File: src/rtl/ed_pipe_stats.sv
// Pipelined 3x3 edge classifier with valid/ready flow control.
// It keeps per-frame counts of each edge class.
module ed_pipe_stats #(
  parameter int DATA_W         = 8,
  parameter int CNT_W          = 20,
  parameter int THRESH_DEFAULT = 80
) (
  input  logic              clk,
  input  logic              rst_n,
  input  logic              in_valid,
  output logic              in_ready,
  input  logic [DATA_W-1:0] in_p1,
  input  logic [DATA_W-1:0] in_p2,
  input  logic [DATA_W-1:0] in_p3,
  input  logic [DATA_W-1:0] in_p4,
  input  logic [DATA_W-1:0] in_p6,
  input  logic [DATA_W-1:0] in_p7,
  input  logic [DATA_W-1:0] in_p8,
  input  logic [DATA_W-1:0] in_p9,
  input  logic              in_eof,
  input  logic              thr_wr,
  input  logic [DATA_W-1:0] thr_in,
  output logic              out_valid,
  input  logic              out_ready,
  output logic [1:0]        ed_class,
  output logic [3:0]        dir_mask,
  output logic              out_eof,
  output logic              stat_valid,
  output logic [CNT_W-1:0]  stat_diag,
  output logic [CNT_W-1:0]  stat_vh,
  output logic [CNT_W-1:0]  stat_none
);

  typedef logic [DATA_W-1:0] px_t;
  typedef logic [CNT_W-1:0]  cnt_t;

  typedef struct packed {
    logic           v;
    logic           eof;
    px_t            thr;
    logic [3:0][DATA_W-1:0] d;
  } s1_t;

  typedef struct packed {
    logic       v;
    logic       eof;
    logic [3:0] m;
  } s2_t;

  typedef struct packed {
    logic       v;
    logic       eof;
    logic [1:0] cls;
    logic [3:0] m;
  } s3_t;

  localparam px_t THR_RST = px_t'(THRESH_DEFAULT);

  function automatic px_t absd(input px_t a, input px_t b);
    return (a > b) ? (a - b) : (b - a);
  endfunction

  function automatic cnt_t sat_inc(input cnt_t c);
    return (&c) ? c : c + 1'b1;
  endfunction

  s1_t s1;
  s2_t s2;
  s3_t s3;

  px_t thr_act;
  px_t thr_pend;

  cnt_t cnt_diag, cnt_vh, cnt_none;
  cnt_t diag_nx, vh_nx, none_nx;

  logic       en;
  logic       acc;
  logic       handoff;
  logic [3:0] mask_nx;
  logic [1:0] cls_nx;

  assign en       = out_ready || !s3.v;
  assign in_ready = en && rst_n;
  assign acc      = in_valid && in_ready;
  assign handoff  = s3.v && out_ready;

  assign out_valid = s3.v;
  assign ed_class  = s3.cls;
  assign dir_mask  = s3.m;
  assign out_eof   = s3.eof;

  always_comb begin
    mask_nx = '0;
    for (int i = 0; i < 4; i++) begin
      mask_nx[i] = (s1.d[i] >= s1.thr);
    end
  end

  // Diagonal wins over vertical/horizontal.
  always_comb begin
    cls_nx = 2'b00;
    if (|s2.m[1:0]) begin
      cls_nx = 2'b10;
    end else if (|s2.m[3:2]) begin
      cls_nx = 2'b01;
    end
  end

  always_ff @(posedge clk) begin
    if (!rst_n) begin
      s1 <= '0;
      s2 <= '0;
      s3 <= '0;
    end else if (en) begin
      s1.v    <= in_valid;
      s1.eof  <= in_eof;
      s1.thr  <= thr_act;
      s1.d[0] <= absd(in_p1, in_p9);
      s1.d[1] <= absd(in_p3, in_p7);
      s1.d[2] <= absd(in_p4, in_p6);
      s1.d[3] <= absd(in_p2, in_p8);
      s2.v    <= s1.v;
      s2.eof  <= s1.eof;
      s2.m    <= mask_nx;
      s3.v    <= s2.v;
      s3.eof  <= s2.eof;
      s3.m    <= s2.m;
      s3.cls  <= cls_nx;
    end
  end

  // The eof beat keeps the old threshold; the frame after it sees the new one.
  always_ff @(posedge clk) begin
    if (!rst_n) begin
      thr_act  <= THR_RST;
      thr_pend <= THR_RST;
    end else begin
      if (thr_wr) begin
        thr_pend <= thr_in;
      end
      if (acc && in_eof) begin
        thr_act <= thr_wr ? thr_in : thr_pend;
      end
    end
  end

  always_comb begin
    diag_nx = cnt_diag;
    vh_nx   = cnt_vh;
    none_nx = cnt_none;
    if (handoff) begin
      unique case (s3.cls)
        2'b10:   diag_nx = sat_inc(cnt_diag);
        2'b01:   vh_nx   = sat_inc(cnt_vh);
        default: none_nx = sat_inc(cnt_none);
      endcase
    end
  end

  always_ff @(posedge clk) begin
    if (!rst_n) begin
      cnt_diag   <= '0;
      cnt_vh     <= '0;
      cnt_none   <= '0;
      stat_diag  <= '0;
      stat_vh    <= '0;
      stat_none  <= '0;
      stat_valid <= 1'b0;
    end else begin
      stat_valid <= 1'b0;
      if (handoff && s3.eof) begin
        stat_diag  <= diag_nx;
        stat_vh    <= vh_nx;
        stat_none  <= none_nx;
        stat_valid <= 1'b1;
        cnt_diag   <= '0;
        cnt_vh     <= '0;
        cnt_none   <= '0;
      end else begin
        cnt_diag <= diag_nx;
        cnt_vh   <= vh_nx;
        cnt_none <= none_nx;
      end
    end
  end

endmodule

File: config.mk
export PLATFORM = ihp-sg13g2
export DESIGN_NAME = ed_pipe_stats
export DESIGN_NICKNAME = d
export VERILOG_FILES = /design/src/rtl/ed_pipe_stats.sv
export SDC_FILE = /design/constraint.sdc
export NUM_CORES = 1
export LEC_CHECK = 0
export BUFFER_PORTS_ARGS = -buffer_cell sg13g2_buf_2
export CORE_ASPECT_RATIO = 0.9
export CORE_MARGIN = 25
export CORE_UTILIZATION = 50
export DETAILED_ROUTE_END_ITERATION = 10
export PLACE_DENSITY = 0.74
export SLEW_MARGIN = 20
export SYNTH_ARGS = -nofsm -noshare
export SYNTH_HDL_FRONTEND = slang
export SYNTH_SLANG_ARGS = --single-unit
File: constraint.sdc
create_clock -name clk -period 1.7 [get_ports clk]
set_input_delay 0.255 -clock clk [delete_from_list [all_inputs] [get_ports clk]]
set_output_delay 0.255 -clock clk [all_outputs]
set_load 0.05 [all_outputs]
# After elaboration in Yosys (flattened, before gate mapping)
# Cells that the tools add are included.
word_totals:
  register_bits: 193
  input_bits: 78
  out_inout_bits: 70
  elab_cells: 76
classes:
  add_sub_neg: 11
  n_lt_le_gt_ge: 8
  eq_ne: 2
  n_mux: 17
  bitwise_logic: 1
  reduce_logical: 14
ops:
  columns: ["operator", "count"]
  rows:
  - ["2-to-1 mux 20 bit", 9]
  - ["subtractor 8 bit", 8]
  - ["adder 20 x 1 -> 20 bit (second input constant)", 3]
  - ["AND reduction 20 bit", 3]
  - ["2-to-1 mux 8 bit", 5]
  - [">= comparator 8 bit", 4]
  - ["greater-than comparator 8 bit", 4]
  - ["OR reduction 2 bit", 4]
  - ["logical AND 1 bit", 5]
  - ["equality test 2 x 1 -> 1 bit (second input constant)", 1]
  - ["equality test 2 bit (second input constant)", 1]
  - ["2-to-1 mux 1 bit", 2]
  - ["2-to-1 mux 2 bit", 1]
  - ["zero test 1 bit", 1]
  - ["logical OR 1 bit", 1]
  - ["NOT 1 bit", 1]

# Depth between registers and ports, before layout
# Gate-level depths: netlist of run 1.
depth:
  ltp_word: 5
  ltp_mapped: 12
  mapped_depth_nobuf: 9

# Worst setup path after synthesis of run 1
# Ideal clock, no wire load.
synth_timing:
  kind: "reg2reg"
  startpoint: "register s3 (netlist bit ed_class[1])"
  endpoint: "register stat_diag[9]"
  arrival_ns: 1.617
  required_ns: 1.572
  path_slack_ns: -0.045
  path_stages_with_launch: 12
  period_less_slack_ns: 1.745
  cell_sequence: "dfrbpq_1 > nor2b_2 > and4_1 > buf_2 > and3_1 > buf_2 > and3_2 > and2_1 > nand3_1 > xor2_1 > and2_1 > o21ai_1"
synth_via:
  elab_chain_len: 3
synth_lines:
  columns: ["item", "line_no", "source"]
  rows:
  - ["from (decl)", "69", "s3_t s3;"]
  - ["equality test 2 bit", "153", "unique case (s3.cls)"]
  - ["2-to-1 mux 20 bit", "153", null]
  - ["2-to-1 mux 20 bit", "152", "if (handoff) begin"]
  - ["to (signal assigned)", "173", "stat_diag <= diag_nx;"]
  - ["to (decl)", "29", "output logic [CNT_W-1:0] stat_diag,"]
# No other way between the ends.
# A chain may end at the register's enable or synchronous reset.

# Final worst setup path of run 1
layout_timing:
  startpoint: "register cnt_diag[8]"
  endpoint: "register stat_diag[10]"
layout_via:
  elab_chain_len: 4
  word_cells_on_any_way: 5
  classes_between: "1 x add/sub; 3 x mux; 1 x reduce/logical"
layout_lines:
  columns: ["item", "line_no", "source"]
  rows:
  - ["from (decl)", "74", "cnt_t cnt_diag, cnt_vh, cnt_none;"]
  - ["from (signal assigned)", "181", "cnt_diag <= diag_nx;"]
  - ["adder 20 x 1 -> 20 bit or AND reduction 20 bit (tied branches)", "64", "return (&c) ? c : c + 1'b1;"]
  - ["2-to-1 mux 20 bit *", "64", null]
  - ["2-to-1 mux 20 bit *", "153", null]
  - ["2-to-1 mux 20 bit *", "152", null]
# Every way passes the cells marked *; elsewhere a longest branch is shown, timed or not.

==> run summary, run 1 <==
The flow ran to the end, but the final reports show violations. The checks that failed: fanout limit. In this run the remaining antenna-violating nets after routing total 0. The worst slew margin relative to its limit is 89.6%. The area growth from synthesis to layout is 19.6%.

The total congestion overflow came out at 0. The first-pass detailed-route iteration total is 5. The count of final hold-check violations is 0. The I/O pin total is 148.

The capturing element type of the critical path is a flop. Once placement finished, the instance area stood at 0.0237 mm². The wire length per cell after detailed routing is 23.0 µm. The floorplan has 51 rows. The well tap count came out at 0. The setup skew after layout came out at 0.00712 ns. The sequential cell area fraction in the yosys report came out at 44.6%.

The shortest period the worst path allows is 1.63 ns. The max-fanout violation count came to 1. The number of library cell types mapped by synthesis came out at 42. The count of yosys warnings during synthesis is 1. The via count of the first global-routing pass is 10.8k. STA classifies the critical path startpoint as a flop. The wire length reported by the detailed router came out at 42.2 mm. The final design area excluding fillers came out at 0.0254 mm². Of all nets on the critical path, the largest fanout is 3.

The number of antenna violations at the first check in global routing came out at 0. The buffer depth of the longest clock path is 3. The gate count of the mapped netlist came out at 1420. The register bit count reported by yosys is 193.

STA puts the critical path data arrival time at 1.87 ns. The count of maximum capacitance violations came out at 0. The pin count of the biggest net entering global routing came out at 17.

The data required time at the worst endpoint came out at 1.94 ns. The maximum frequency from static timing analysis is 0.612 GHz. The maximum vdd drop is 9740 µV. The die covers 0.0655 mm². The setup-violating endpoint count in the final report came out at 0. At the end of routability-driven placement, the weighted congestion stood at 0.522. The placeable core area is 0.0417 mm².

The class of the tightest hold or removal check is in -> reg. 0 antenna diodes ended up in the layout. The footprint of the multi-input gates is 0.0102 mm².

The clock transition at the register clock pins on the worst setup and hold paths after CTS is 0.03 ns. The total number of nets in the final design came out at 1914. For this run, design rule violations remaining after detail routing come to 0. The detailed-route via count is 10.5k. The area of the mapped netlist is 0.0212 mm². The final setup slack of the worst path came out at 0.0652 ns. In this run the horizontal extent of the chip is 267 µm. TritonCTS built the clock tree. The final-report max-slew violation count was 0. The maximum level of the CTS H-tree is 5. The final setup TNS came out at 0 ns.

The vertical die dimension is 245 µm. Counting the fill cells in the layout gives 2281. The worst slack after detailed placement is 0.00398 ns. The transition at the pin with the smallest max-transition slack came out at 0.261 ns. Each instance of the synthesized netlist takes up on average 14.9 µm².

The worst-skew pair later-pin latency is 0.37 ns. The number of hold buffers added after CTS was 0. Summing all flip-flop and latch instances after layout gives 0.00946 mm². The share of post-route cells with drive strength above 1 is 13.5%. The wire length of the first global-routing pass is 67.1 mm. The detailed placement HPWL came out at 33.7 mm. Clock tree synthesis found a total of 193 sinks. The number of buffers inserted during clock tree synthesis came out at 49. The total power divided by cell area is 460 mW/mm². The effective utilization at floorplan is 50.8%. By startpoint and endpoint, the worst setup path is classified as reg -> reg. The number of I/O port buffers is 147. The cell at the root of the clock tree is sg13g2_buf_8.

The DRC marker count from the first detailed-route iteration is 579. The vias per cell is 5.70. The final worst-path cycle share came out at 96.2%. The static leakage came out at 1150 nW.

The total track usage came out at 8.35%.
==> timing repair <==
action | CTS | global route
gates resized for setup | 0 | 5
setup buffers | 0 | 13
setup endpoints to repair | 0 | 24
==> layout by cell type (no fill, tap or decap), types with 28 or more instances in the layout <==
cell and n:
sg13g2_tiehi 193, sg13g2_and2_1 49, sg13g2_nand3_1 55, sg13g2_o21ai_1 116, sg13g2_a221oi_1 28, sg13g2_nor2_1 122
sg13g2_buf_2 155, sg13g2_xnor2_1 41, sg13g2_buf_8 34, sg13g2_a21oi_1 141, sg13g2_a22oi_1 30, sg13g2_nand2b_1 45
sg13g2_xor2_1 32, sg13g2_buf_1 112, sg13g2_nor2b_1 37, sg13g2_a21o_1 28, sg13g2_nand2_1 168, sg13g2_inv_1 84
sg13g2_dfrbpq_1 190
==> critical path, stage by stage (launching register included) <==
cell,delay [ns]
sg13g2_dfrbpq_1,0.21
sg13g2_nand4_1,0.20
sg13g2_buf_1,0.12
sg13g2_buf_1,0.07
sg13g2_buf_1,0.07
sg13g2_buf_1,0.08
sg13g2_buf_1,0.07
sg13g2_buf_1,0.06
sg13g2_buf_1,0.07
sg13g2_buf_1,0.08
sg13g2_buf_1,0.07
sg13g2_buf_1,0.07
sg13g2_nor2b_1,0.07
sg13g2_xor2_1,0.11
sg13g2_a21oi_1,0.06
sg13g2_o21ai_1,0.11
==> flip-flops by register name, indices dropped and copies added, names as in the netlist <==
register    count
cnt_diag       20
cnt_none       20
cnt_vh         20
dir_mask        4
ed_class        2
out_eof         1
out_valid       1
s1             42
s2              6
stat_diag      20
stat_none      20
stat_valid      1
stat_vh        20
thr_act         8
thr_pend        8
==> synth_stat cells, drive strengths merged <==
cell type | n | area (µm²)
dfrbpq | 193 | 9450
nand2 | 172 | 1260
a21oi | 146 | 1350
nor2 | 124 | 904
o21ai | 116 | 1050
buf | 98 | 1060
inv | 84 | 459
nand3 | 55 | 499
and2 | 51 | 463
nand2b | 48 | 452
nor2b | 45 | 437
xnor2 | 41 | 595
xor2 | 32 | 464
a22oi | 30 | 325
a21o | 28 | 356
a221oi | 28 | 406
mux2 | 26 | 477
nor3 | 22 | 207
nand4 | 20 | 218
or2 | 18 | 167
nor4 | 11 | 163
and3 | 9 | 114
nand3b | 9 | 114
and4 | 6 | 87.1
or4 | 4 | 58.1
or3 | 3 | 38.1
tiehi | 1 | 7.26
==> power breakdown <==
group	switching [W]	internal [W]	total, W
Combinational	0.000619	0.000425	0.00104
Sequential	0.0000863	0.00635	0.00644
Clock	0.00138	0.00280	0.00418
Total	0.00208	0.00957	0.0117
==> worst paths after layout <==
path	endpoint	slack [ns]	from	cells past startpoint
setup reg to reg	stat_diag[10]	0.07	cnt_diag[8]	15
hold reg to reg	stat_vh[13]	0.28	stat_vh[13]	2
hold / removal	s1[40]	0.08	in_eof	3
setup / recovery	stat_diag[10]	0.07	cnt_diag[8]	15
==> cell type report <==
| type | instances | area share, % |
|---|---|---|
| Clock buffer | 50 | 5.96 |
| Clock inverter | 1 | 0.0215 |
| Inverter | 84 | 1.81 |
| Multi-Input combinational cell | 1044 | 40.3 |
| Sequential cell | 193 | 37.3 |
| Tie cell | 193 | 5.53 |
| Timing Repair Buffer | 271 | 9.05 |
==> stage by stage <==
step                      instances  util [%]  power (W)  hold WS [ns]
after CTS                      1823      60.5     0.0117        0.0468
after global placement         1772      56.8    0.00749         0.272
after detailed placement       1772      56.8    0.00751         0.277
final                          1836      60.7     0.0117        0.0755
after floorplan                1612         -    0.00726         0.267
after global routing           1836      60.7     0.0120        0.0474
==> cells by family after synthesis <==
| group | count (synthesis) | share of synthesized area [%] |
|---|---|---|
| XOR/XNOR | 73 | 5.00 |
| flip-flops | 193 | 44.6 |
| multiplexers | 26 | 2.25 |
| AO/OA/AOI/OAI | 348 | 16.5 |
| AND/OR/NAND/NOR | 597 | 24.5 |
| buffers and inverters | 182 | 7.16 |
| other | 1 | 0.0342 |
==> routing by layer <==
metal | vias to the layer above | wire, µm | GRT usage [%]
Metal5 | - | 0 | 0
Metal4 | 0 | 983 | 0
Metal3 | 205 | 19300 | 14.1
Metal2 | 4654 | 21900 | 19.9
Metal1 | 5604 | - | -
No activity file was read; power rests on OpenSTA's default activity.
==> run 2: changes to the inputs <==
--- a/config.mk
+++ b/config.mk
@@ -5,12 +5,13 @@
 export SDC_FILE = /design/constraint.sdc
 export NUM_CORES = 1
 export LEC_CHECK = 0
+export ABC_AREA = 1
 export BUFFER_PORTS_ARGS = -buffer_cell sg13g2_buf_2
 export CORE_ASPECT_RATIO = 0.9
 export CORE_MARGIN = 25
 export CORE_UTILIZATION = 50
 export DETAILED_ROUTE_END_ITERATION = 10
-export PLACE_DENSITY = 0.74
+export PLACE_DENSITY = 0.75
 export SLEW_MARGIN = 20
 export SYNTH_ARGS = -nofsm -noshare
 export SYNTH_HDL_FRONTEND = slang
==> run summary, run 2 <==
The number of antenna violations at the first check in global routing came out at 0 (unchanged). The number of buffers inserted during clock tree synthesis is 49 (unchanged). The number of I/O port buffers was 147 (unchanged). Sorting the synthesized cells by area gives the leading types as sg13g2_dfrbpq_1 48%, sg13g2_nand2_1 9.7%, sg13g2_o21ai_1 7.7%. The vias per cell was 5.32 (-6.7%).

The final worst-path cycle share is 89.4% (-6.7 points). The setup-violating endpoint count in the final report came to 0 (unchanged). The Metal4 usage came to 0.0827% (+0.083 points).

The wire length reported by the detailed router is 38.7 mm (-8.3%). The pin count of the biggest net entering global routing came out at 17 (unchanged). The Metal3 demand-to-capacity share in global routing is 13.7% (-0.44 points).

The cell row count came to 49 (-3.9%). The flip-flop count of the largest register, all copies and words added came out at 42 (unchanged). The max-fanout violation count came out at 1 (unchanged). The prevailing post-synth register cell is sg13g2_dfrbpq_1.

The well tap count is 0 (unchanged). The worst-skew pair later-pin latency is 0.38 ns (about the same). The count of maximum capacitance violations came out at 0 (unchanged).

The wire length of the first global-routing pass is 62.6 mm (-6.8%). The gate count of the mapped netlist came out at 1453 (+2.3%). The static leakage came out at 1010 nW (-12%). The area share of the largest cell type after synthesis is 47.8% (+3.2 points).

The Metal2 capacity usage during global routing came to 19.8% (-0.10 points). The full die area is 0.0620 mm² (-5.4%). The vertical die dimension came to 239 µm (-2.7%). The wire length per cell after detailed routing is 20.5 µm (-11%). The cell with the most instances after synthesis is sg13g2_nand2_1. The total congestion overflow came out at 0 (unchanged). TritonCTS built the clock tree. The final design area excluding fillers was 0.0243 mm² (-4.0%). The maximum vdd drop came out at 11100 µV (+14%). The residual antenna-violating net count after detailed routing is 0 (unchanged). The layout filler cell count came out at 2083 (-8.7%). In the layout the commonest cells are 265 x sg13g2_nand2_1, 203 x sg13g2_inv_1, 193 x sg13g2_dfrbpq_1, 193 x sg13g2_tiehi, 182 x sg13g2_nor2_1. The post-synthesis area per instance was 13.6 µm² (-8.8%). From synthesis to final layout, the design area changed by 23.1%.

The maximum frequency from static timing analysis was 0.658 GHz (+7.5%). The final-report max-slew violation count came out at 0 (unchanged). The worst hold-check slack came out at 0.109 ns (+0.0340 ns). The detailed-route via count came to 10.0k (-4.3%).

The total inserted antenna cells is 0 (unchanged). The count of yosys warnings during synthesis is 1 (unchanged). The clock transition at the register clock pins on the worst setup and hold paths after CTS came to 0.03 ns (about the same). Of all cell types, the one taking the most synthesized area is sg13g2_dfrbpq_1. The via count of the first global-routing pass is 10.3k (-4.6%). The count of placed standard cells in the final layout, fillers left out was 1883 (+2.6%). By count the netlist is led by 265 x sg13g2_nand2_1, 202 x sg13g2_inv_1, 193 x sg13g2_dfrbpq_1. The share of post-route cells with drive strength above 1 is 13.5% (-0.019 points).

The final reports fail on fanout limit. The final setup TNS is 0 ns (unchanged). The count of final hold-check violations came to 0 (unchanged). The total power divided by cell area is 478 mW/mm² (+3.9%).

Setup repair after global routing could not meet its margin everywhere. The placeable core area came out at 0.0387 mm² (-7.3%). The effective utilization at floorplan came out at 51.1% (+0.37 points). Leaving out fill and tap cells, the most frequent cell in the layout is sg13g2_nand2_1.

The largest fanout on the critical path was 5 (+2). In this run the clock root is driven by a sg13g2_buf_8. The data required time at the worst endpoint came to 1.94 ns (about the same). The run finished, with violations left.

The DRC marker count from the first detailed-route iteration came out at 501 (-13%). The critical path data arrival time is 1.76 ns (-0.11 ns). The total track usage is 8.22% (-0.13 points). The worst slew margin relative to its limit is 88.2% (-1.4 points). The first-pass detailed-route iteration total is 5 (unchanged). The number of buffers added to fix hold violations after cts came out at 0 (unchanged).

The I/O pin total was 148 (unchanged). The detailed placement HPWL is 31.5 mm (-6.7%). The overall power after layout came out at 0.0116 W (-0.25%). The die extent in x came out at 260 µm (-2.8%).

The total number of clock tree sinks is 193 (unchanged). The routability congestion estimate from global placement came out at 0.533 (+2.0%). By startpoint and endpoint, the worst setup path is classified as reg -> reg.

The area of the mapped netlist came out at 0.0198 mm² (-6.7%). The setup skew after layout came out at 0.0150 ns (+0.00785 ns). The buffer depth of the longest clock path came out at 3 (unchanged).

Counting flops per register, the top entry is s1. The shortest period the worst path allows came out at 1.52 ns (-0.115 ns). The total placed cells including tap cells is 1832 (+3.4%). The transition at the pin with the smallest max-transition slack is 0.297 ns (+0.0361 ns). The total number of nets in the final design came to 1962 (+2.5%). STA classifies the critical path startpoint as a flop. The number of library cell types mapped by synthesis is 33 (-21%).

The sequential cell area fraction in the yosys report is 47.8% (+3.2 points). The post-detailed-placement cell area came out at 0.0228 mm² (-3.8%). The maximum level of the CTS H-tree came to 5 (unchanged). The register bit count reported by yosys is 193 (unchanged). The min-delay analysis places its worst path in the category in -> reg. The layer flagged by global routing as most heavily used is Metal2.

The DRC violation count after routing came out at 0 (unchanged). The worst setup path is captured at a flop.
==> run 2: changes by cell type after synthesis, moves of 17 or more <==
cell,change
sg13g2_inv_1,+119
sg13g2_nand2b_1,-20
sg13g2_nand2_1,+97
sg13g2_xor2_1,-23
sg13g2_mux2_1,-22
sg13g2_o21ai_1,+52
sg13g2_a21oi_1,-29
sg13g2_a221oi_1,-21
sg13g2_a21o_1,-17
sg13g2_nor2_1,+60
sg13g2_and2_1,-44
==> run 2: cell type report <==
class	count	area, µm²	area share [%]
repair buffers	236	2040	8.36
clock inverters	1	5.44	0.0224
inverters	208	1150	4.71
tie cells	193	1400	5.75
multi-input cells	1003	8800	36.1
clock buffers	49	1500	6.18
flip-flops and latches	193	9450	38.8
==> run 2: worst paths after layout <==
path                            cells after the start             to  slack (ns)        start
worst max-delay path                               11  stat_diag[15]        0.18  cnt_diag[8]
worst min-delay path                                3         s1[40]        0.11       in_eof
worst max register to register                     11  stat_diag[15]        0.18  cnt_diag[8]
worst min register to register                      2     stat_vh[7]        0.28   stat_vh[7]
==> run 2: logic make-up after synthesis <==
kind of cell	share of synthesized area (%)
AOI/OAI and AO/OA	15.9
xor gates and xnor gates	3.16
buffers and inverters	7.71
DFF	47.8
muxes	0.0917
other	0.0367
and+or+nand+nor	25.3
==> run 2: through the flow <==
| stage | setup WS, ns | util (%) |
|---|---|---|
| CTS | 0.0920 | 62.9 |
| global placement | 0.0775 | 59.0 |
| global route | -0.0244 | 63.0 |
| finish | 0.180 | 63.0 |
| floorplan | 0.194 | - |
| detailed placement | -0.0347 | 59.0 |
==> run 2: worst max-delay path: stages (launching register included) <==
cell and delay, ns:
sg13g2_dfrbpq_1 0.19, sg13g2_inv_1 0.06, sg13g2_nor3_1 0.14, sg13g2_nand2_2 0.12, sg13g2_nor4_1 0.24, sg13g2_nand3_1 0.22, sg13g2_or2_1 0.18, sg13g2_nor2_1 0.06
sg13g2_a21oi_1 0.05, sg13g2_nand2_1 0.05, sg13g2_nand2_1 0.05, sg13g2_o21ai_1 0.04
==> run 2: layer usage <==
layer	wire length, µm	share of wire (%)	vias to the layer above
Metal1	-	-	5492
Metal2	20100	52	4345
Metal3	17700	46	177
Metal4	907	2.3	0
Metal5	0	0	-
==> run 2: where the power goes <==
| part | total [W] | internal [W] | switching [W] |
|---|---|---|---|
| registers | 0.00648 | 0.00639 | 0.0000947 |
| logic | 0.000985 | 0.000368 | 0.000616 |
| clock network | 0.00416 | 0.00279 | 0.00137 |
==> run 2: repair_timing <==
action                     in CTS  in global routing
setup buffers                   0                  1
setup endpoints to repair       0                  8
gates resized for setup         0                  2
==> run 3: changes to the inputs <==
--- a/config.mk
+++ b/config.mk
@@ -7,7 +7,7 @@
 export LEC_CHECK = 0
 export ABC_AREA = 1
 export BUFFER_PORTS_ARGS = -buffer_cell sg13g2_buf_2
-export CORE_ASPECT_RATIO = 0.9
+export CORE_ASPECT_RATIO = 1.4
 export CORE_MARGIN = 25
 export CORE_UTILIZATION = 50
 export DETAILED_ROUTE_END_ITERATION = 10
==> run summary, run 3 (synthesis results as in run 2) <==
The run finished, with violations left. The checks that failed: fanout limit. The routability congestion estimate from global placement is 0.525 (-1.4%).

The endpoint of the worst-slack reg-to-reg timing path is stat_vh[17]. The max-fanout violation count came out at 1 (unchanged). The vertical die dimension came out at 285 µm (+20%). The number of buffers added to fix hold violations after cts is 0 (unchanged). The worst slew margin relative to its limit is 85.6% (-2.6 points). The delay of the slowest cell on the worst path was 0.21 ns (-0.03 ns). In this run the clock root is driven by a sg13g2_buf_8.

The total number of nets in the final design came out at 1962 (unchanged). The share of post-route cells with drive strength above 1 is 13.6% (+0.11 points). The die extent in x came out at 218 µm (-16%). The classification of the worst setup path is reg -> reg. The total track usage is 8.07% (-0.15 points). The library cell used most frequently in the layout, excluding fill and tap cells, is sg13g2_nand2_1. The count of maximum capacitance violations is 0 (unchanged). The clock transition at the register clock pins on the worst setup and hold paths after CTS came out at 0.03 ns (about the same). The effective utilization at floorplan came out at 51.2% (+0.062 points). The wire length reported by the detailed router is 37.8 mm (-2.2%).

The signal on the critical path passes through nand3_1 > nor2_1 > nand2_2 > nor2_1 > nand4_1 > nand3b_1 > xnor2_1 > a21oi_1 > a21o_1. The cell row count is 61 (+24%). The number of cells traversed by the worst register-to-register path is 9 (-2). The total routed wire length on the Metal2 layer came out at 21.6 mm (+7.6%). The setup skew after layout is 0.0104 ns (-0.00456 ns). The I/O pin total is 148 (unchanged). The worst setup path is launched from a flop.

The count of placed standard cells in the final layout, fillers left out came out at 1883 (unchanged). The setup slack of the most critical reg-to-reg path came out at 0.17 ns (about the same). The pin count of the biggest net entering global routing came out at 17 (unchanged). The number of I/O port buffers is 147 (unchanged). The total Metal3 wirelength after detailed routing is 15.2 mm (-14%). The total number of clock tree sinks came out at 193 (unchanged). The most flop-heavy register is s1. The sequential standard cell area is 0.00945 mm² (unchanged). The total power divided by cell area was 475 mW/mm² (-0.44%). The transition at the pin with the smallest max-transition slack came out at 0.361 ns (+0.0644 ns). Setup repair after global routing left no endpoint under its margin. The DRC marker count from the first detailed-route iteration came out at 533 (+6.4%).

The wire length of the first global-routing pass came out at 60.5 mm (-3.4%). The layout filler cell count is 2088 (+0.24%). The full die area came to 0.0622 mm² (+0.41%).

The buffer depth of the longest clock path is 3 (unchanged). The maximum vdd drop came out at 17100 µV (+54%). The total placed cells including tap cells is 1833 (+0.055%). The shortest period the worst path allows is 1.53 ns (+0.0144 ns). The total inserted antenna cells came out at 0 (unchanged).

In the layout the commonest cells are 264 x sg13g2_nand2_1, 203 x sg13g2_inv_1, 193 x sg13g2_dfrbpq_1, 193 x sg13g2_tiehi, 183 x sg13g2_nor2_1. The total length of routed Metal4 wires is 965 µm (+6.4%). The final setup TNS is 0 ns (unchanged).

The footprint of the multi-input gates came out at 0.00881 mm² (about the same). The well tap count came out at 0 (unchanged). The static leakage came to 1010 nW (-0.24%). TritonCTS built the clock tree. The maximum frequency from static timing analysis is 0.652 GHz (-0.94%). The final-report max-slew violation count came out at 0 (unchanged). The number of buffers inserted during clock tree synthesis is 49 (unchanged). In this run the worst hold path is classified as in -> reg. The area added between synthesis and finish came out at 23.1% (about the same). The number of antenna violations at the first check in global routing came out at 0 (unchanged).

The final worst-path cycle share was 90.3% (+0.85 points). In this run the worst setup path terminates at stat_vh[17]. The largest fanout on the critical path came to 5 (unchanged). The maximum level of the CTS H-tree is 5 (unchanged). The count of final hold-check violations came to 0 (unchanged). The cell occurring most often along the worst timing path is sg13g2_nor2_1. The worst-skew pair later-pin latency came out at 0.37 ns (about the same). The data required time at the worst endpoint is 1.96 ns (+0.02 ns).

The startpoint identified for the worst register-to-register timing path is cnt_vh[0]. The worst hold-check slack came to 0.0920 ns (-0.0175 ns). The vias per cell is 5.29 (-0.62%). The setup-violating endpoint count in the final report is 0 (unchanged). The total congestion overflow is 0 (unchanged). The cell with the largest stage delay on the worst path is sg13g2_dfrbpq_1. The capturing element type of the critical path is a flop. In this run the worst setup path begins at cnt_vh[0]. The flip-flop count of the largest register, all copies and words added came to 42 (unchanged). The wire length per cell after detailed routing came out at 20.1 µm (-2.2%). The via count of the first global-routing pass was 9947 (-3.4%). The residual antenna-violating net count after detailed routing came out at 0 (unchanged). The detailed-route via count was 9952 (-0.62%). The placeable core area is 0.0386 mm² (-0.12%). The DRC violation count after routing is 0 (unchanged). The first-pass detailed-route iteration total was 4 (-1). The critical path data arrival time is 1.79 ns (+0.03 ns). The detailed placement HPWL came to 31.0 mm (-1.4%). The overall power after layout was 0.0116 W (-0.41%).
==> run 3: metal layers <==
metal / GRT usage [%] / vias up / share of wire [%]
Metal5: 0 / - / 0.019
Metal4: 0.198 / 2 / 2.6
Metal3: 11.8 / 196 / 40
Metal2: 21.3 / 4259 / 57
Metal1: - / 5495 / -
==> run 3: per-stage QoR <==
| step | util [%] | worst slack, ns | cell area (µm²) |
|---|---|---|---|
| floorplan | - | 0.194 | 21200 |
| global placement | 59.1 | 0.0939 | 22800 |
| detailed placement | 59.1 | 0.0469 | 22800 |
| CTS | 63.0 | 0.158 | 24300 |
| global route | 63.1 | 0.00346 | 24400 |
| finish | 63.1 | 0.165 | 24400 |
==> run 3: worst min path at each step <==
stage                             from      endpoint  cells past startpoint
after floorplan                 s1[41]        s1[41]                      2
after global placement    stat_diag[3]  stat_diag[3]                      2
after detailed placement   stat_vh[10]   stat_vh[10]                      2
after CTS                       in_eof        s1[40]                      3
after global routing            in_eof        s1[40]                      3
final                           in_eof        s1[40]                      3
==> run 3: layout make-up <==
type / instances / share of cell area, %
Clock buffer: 49 / 6.18
Tie cell: 193 / 5.75
Timing Repair Buffer: 236 / 8.36
Sequential cell: 193 / 38.8
Multi-Input combinational cell: 1003 / 36.2
Clock inverter: 1 / 0.0223
Inverter: 208 / 4.71
==> run 3: timing repair <==
action,4_1_cts,5_1_grt
endpoints found under the setup margin,0,2
setup buffers,0,0
resized for setup,0,2
==> run 3: report_power, final <==
group	internal [W]	total (W)	switching, W
Sequential	0.00639	0.00648	0.0000893
Clock	0.00279	0.00414	0.00134
Combinational	0.000364	0.000968	0.000604
Total	0.00954	0.0116	0.00204
==> run 3: critical path: cells and delay by family (launching register included) <==
family	cells	cell delay, ns
AND/OR/NAND/NOR	6	0.89
flip-flops	1	0.21
AO/OA/AOI/OAI	2	0.20
XOR/XNOR	1	0.12
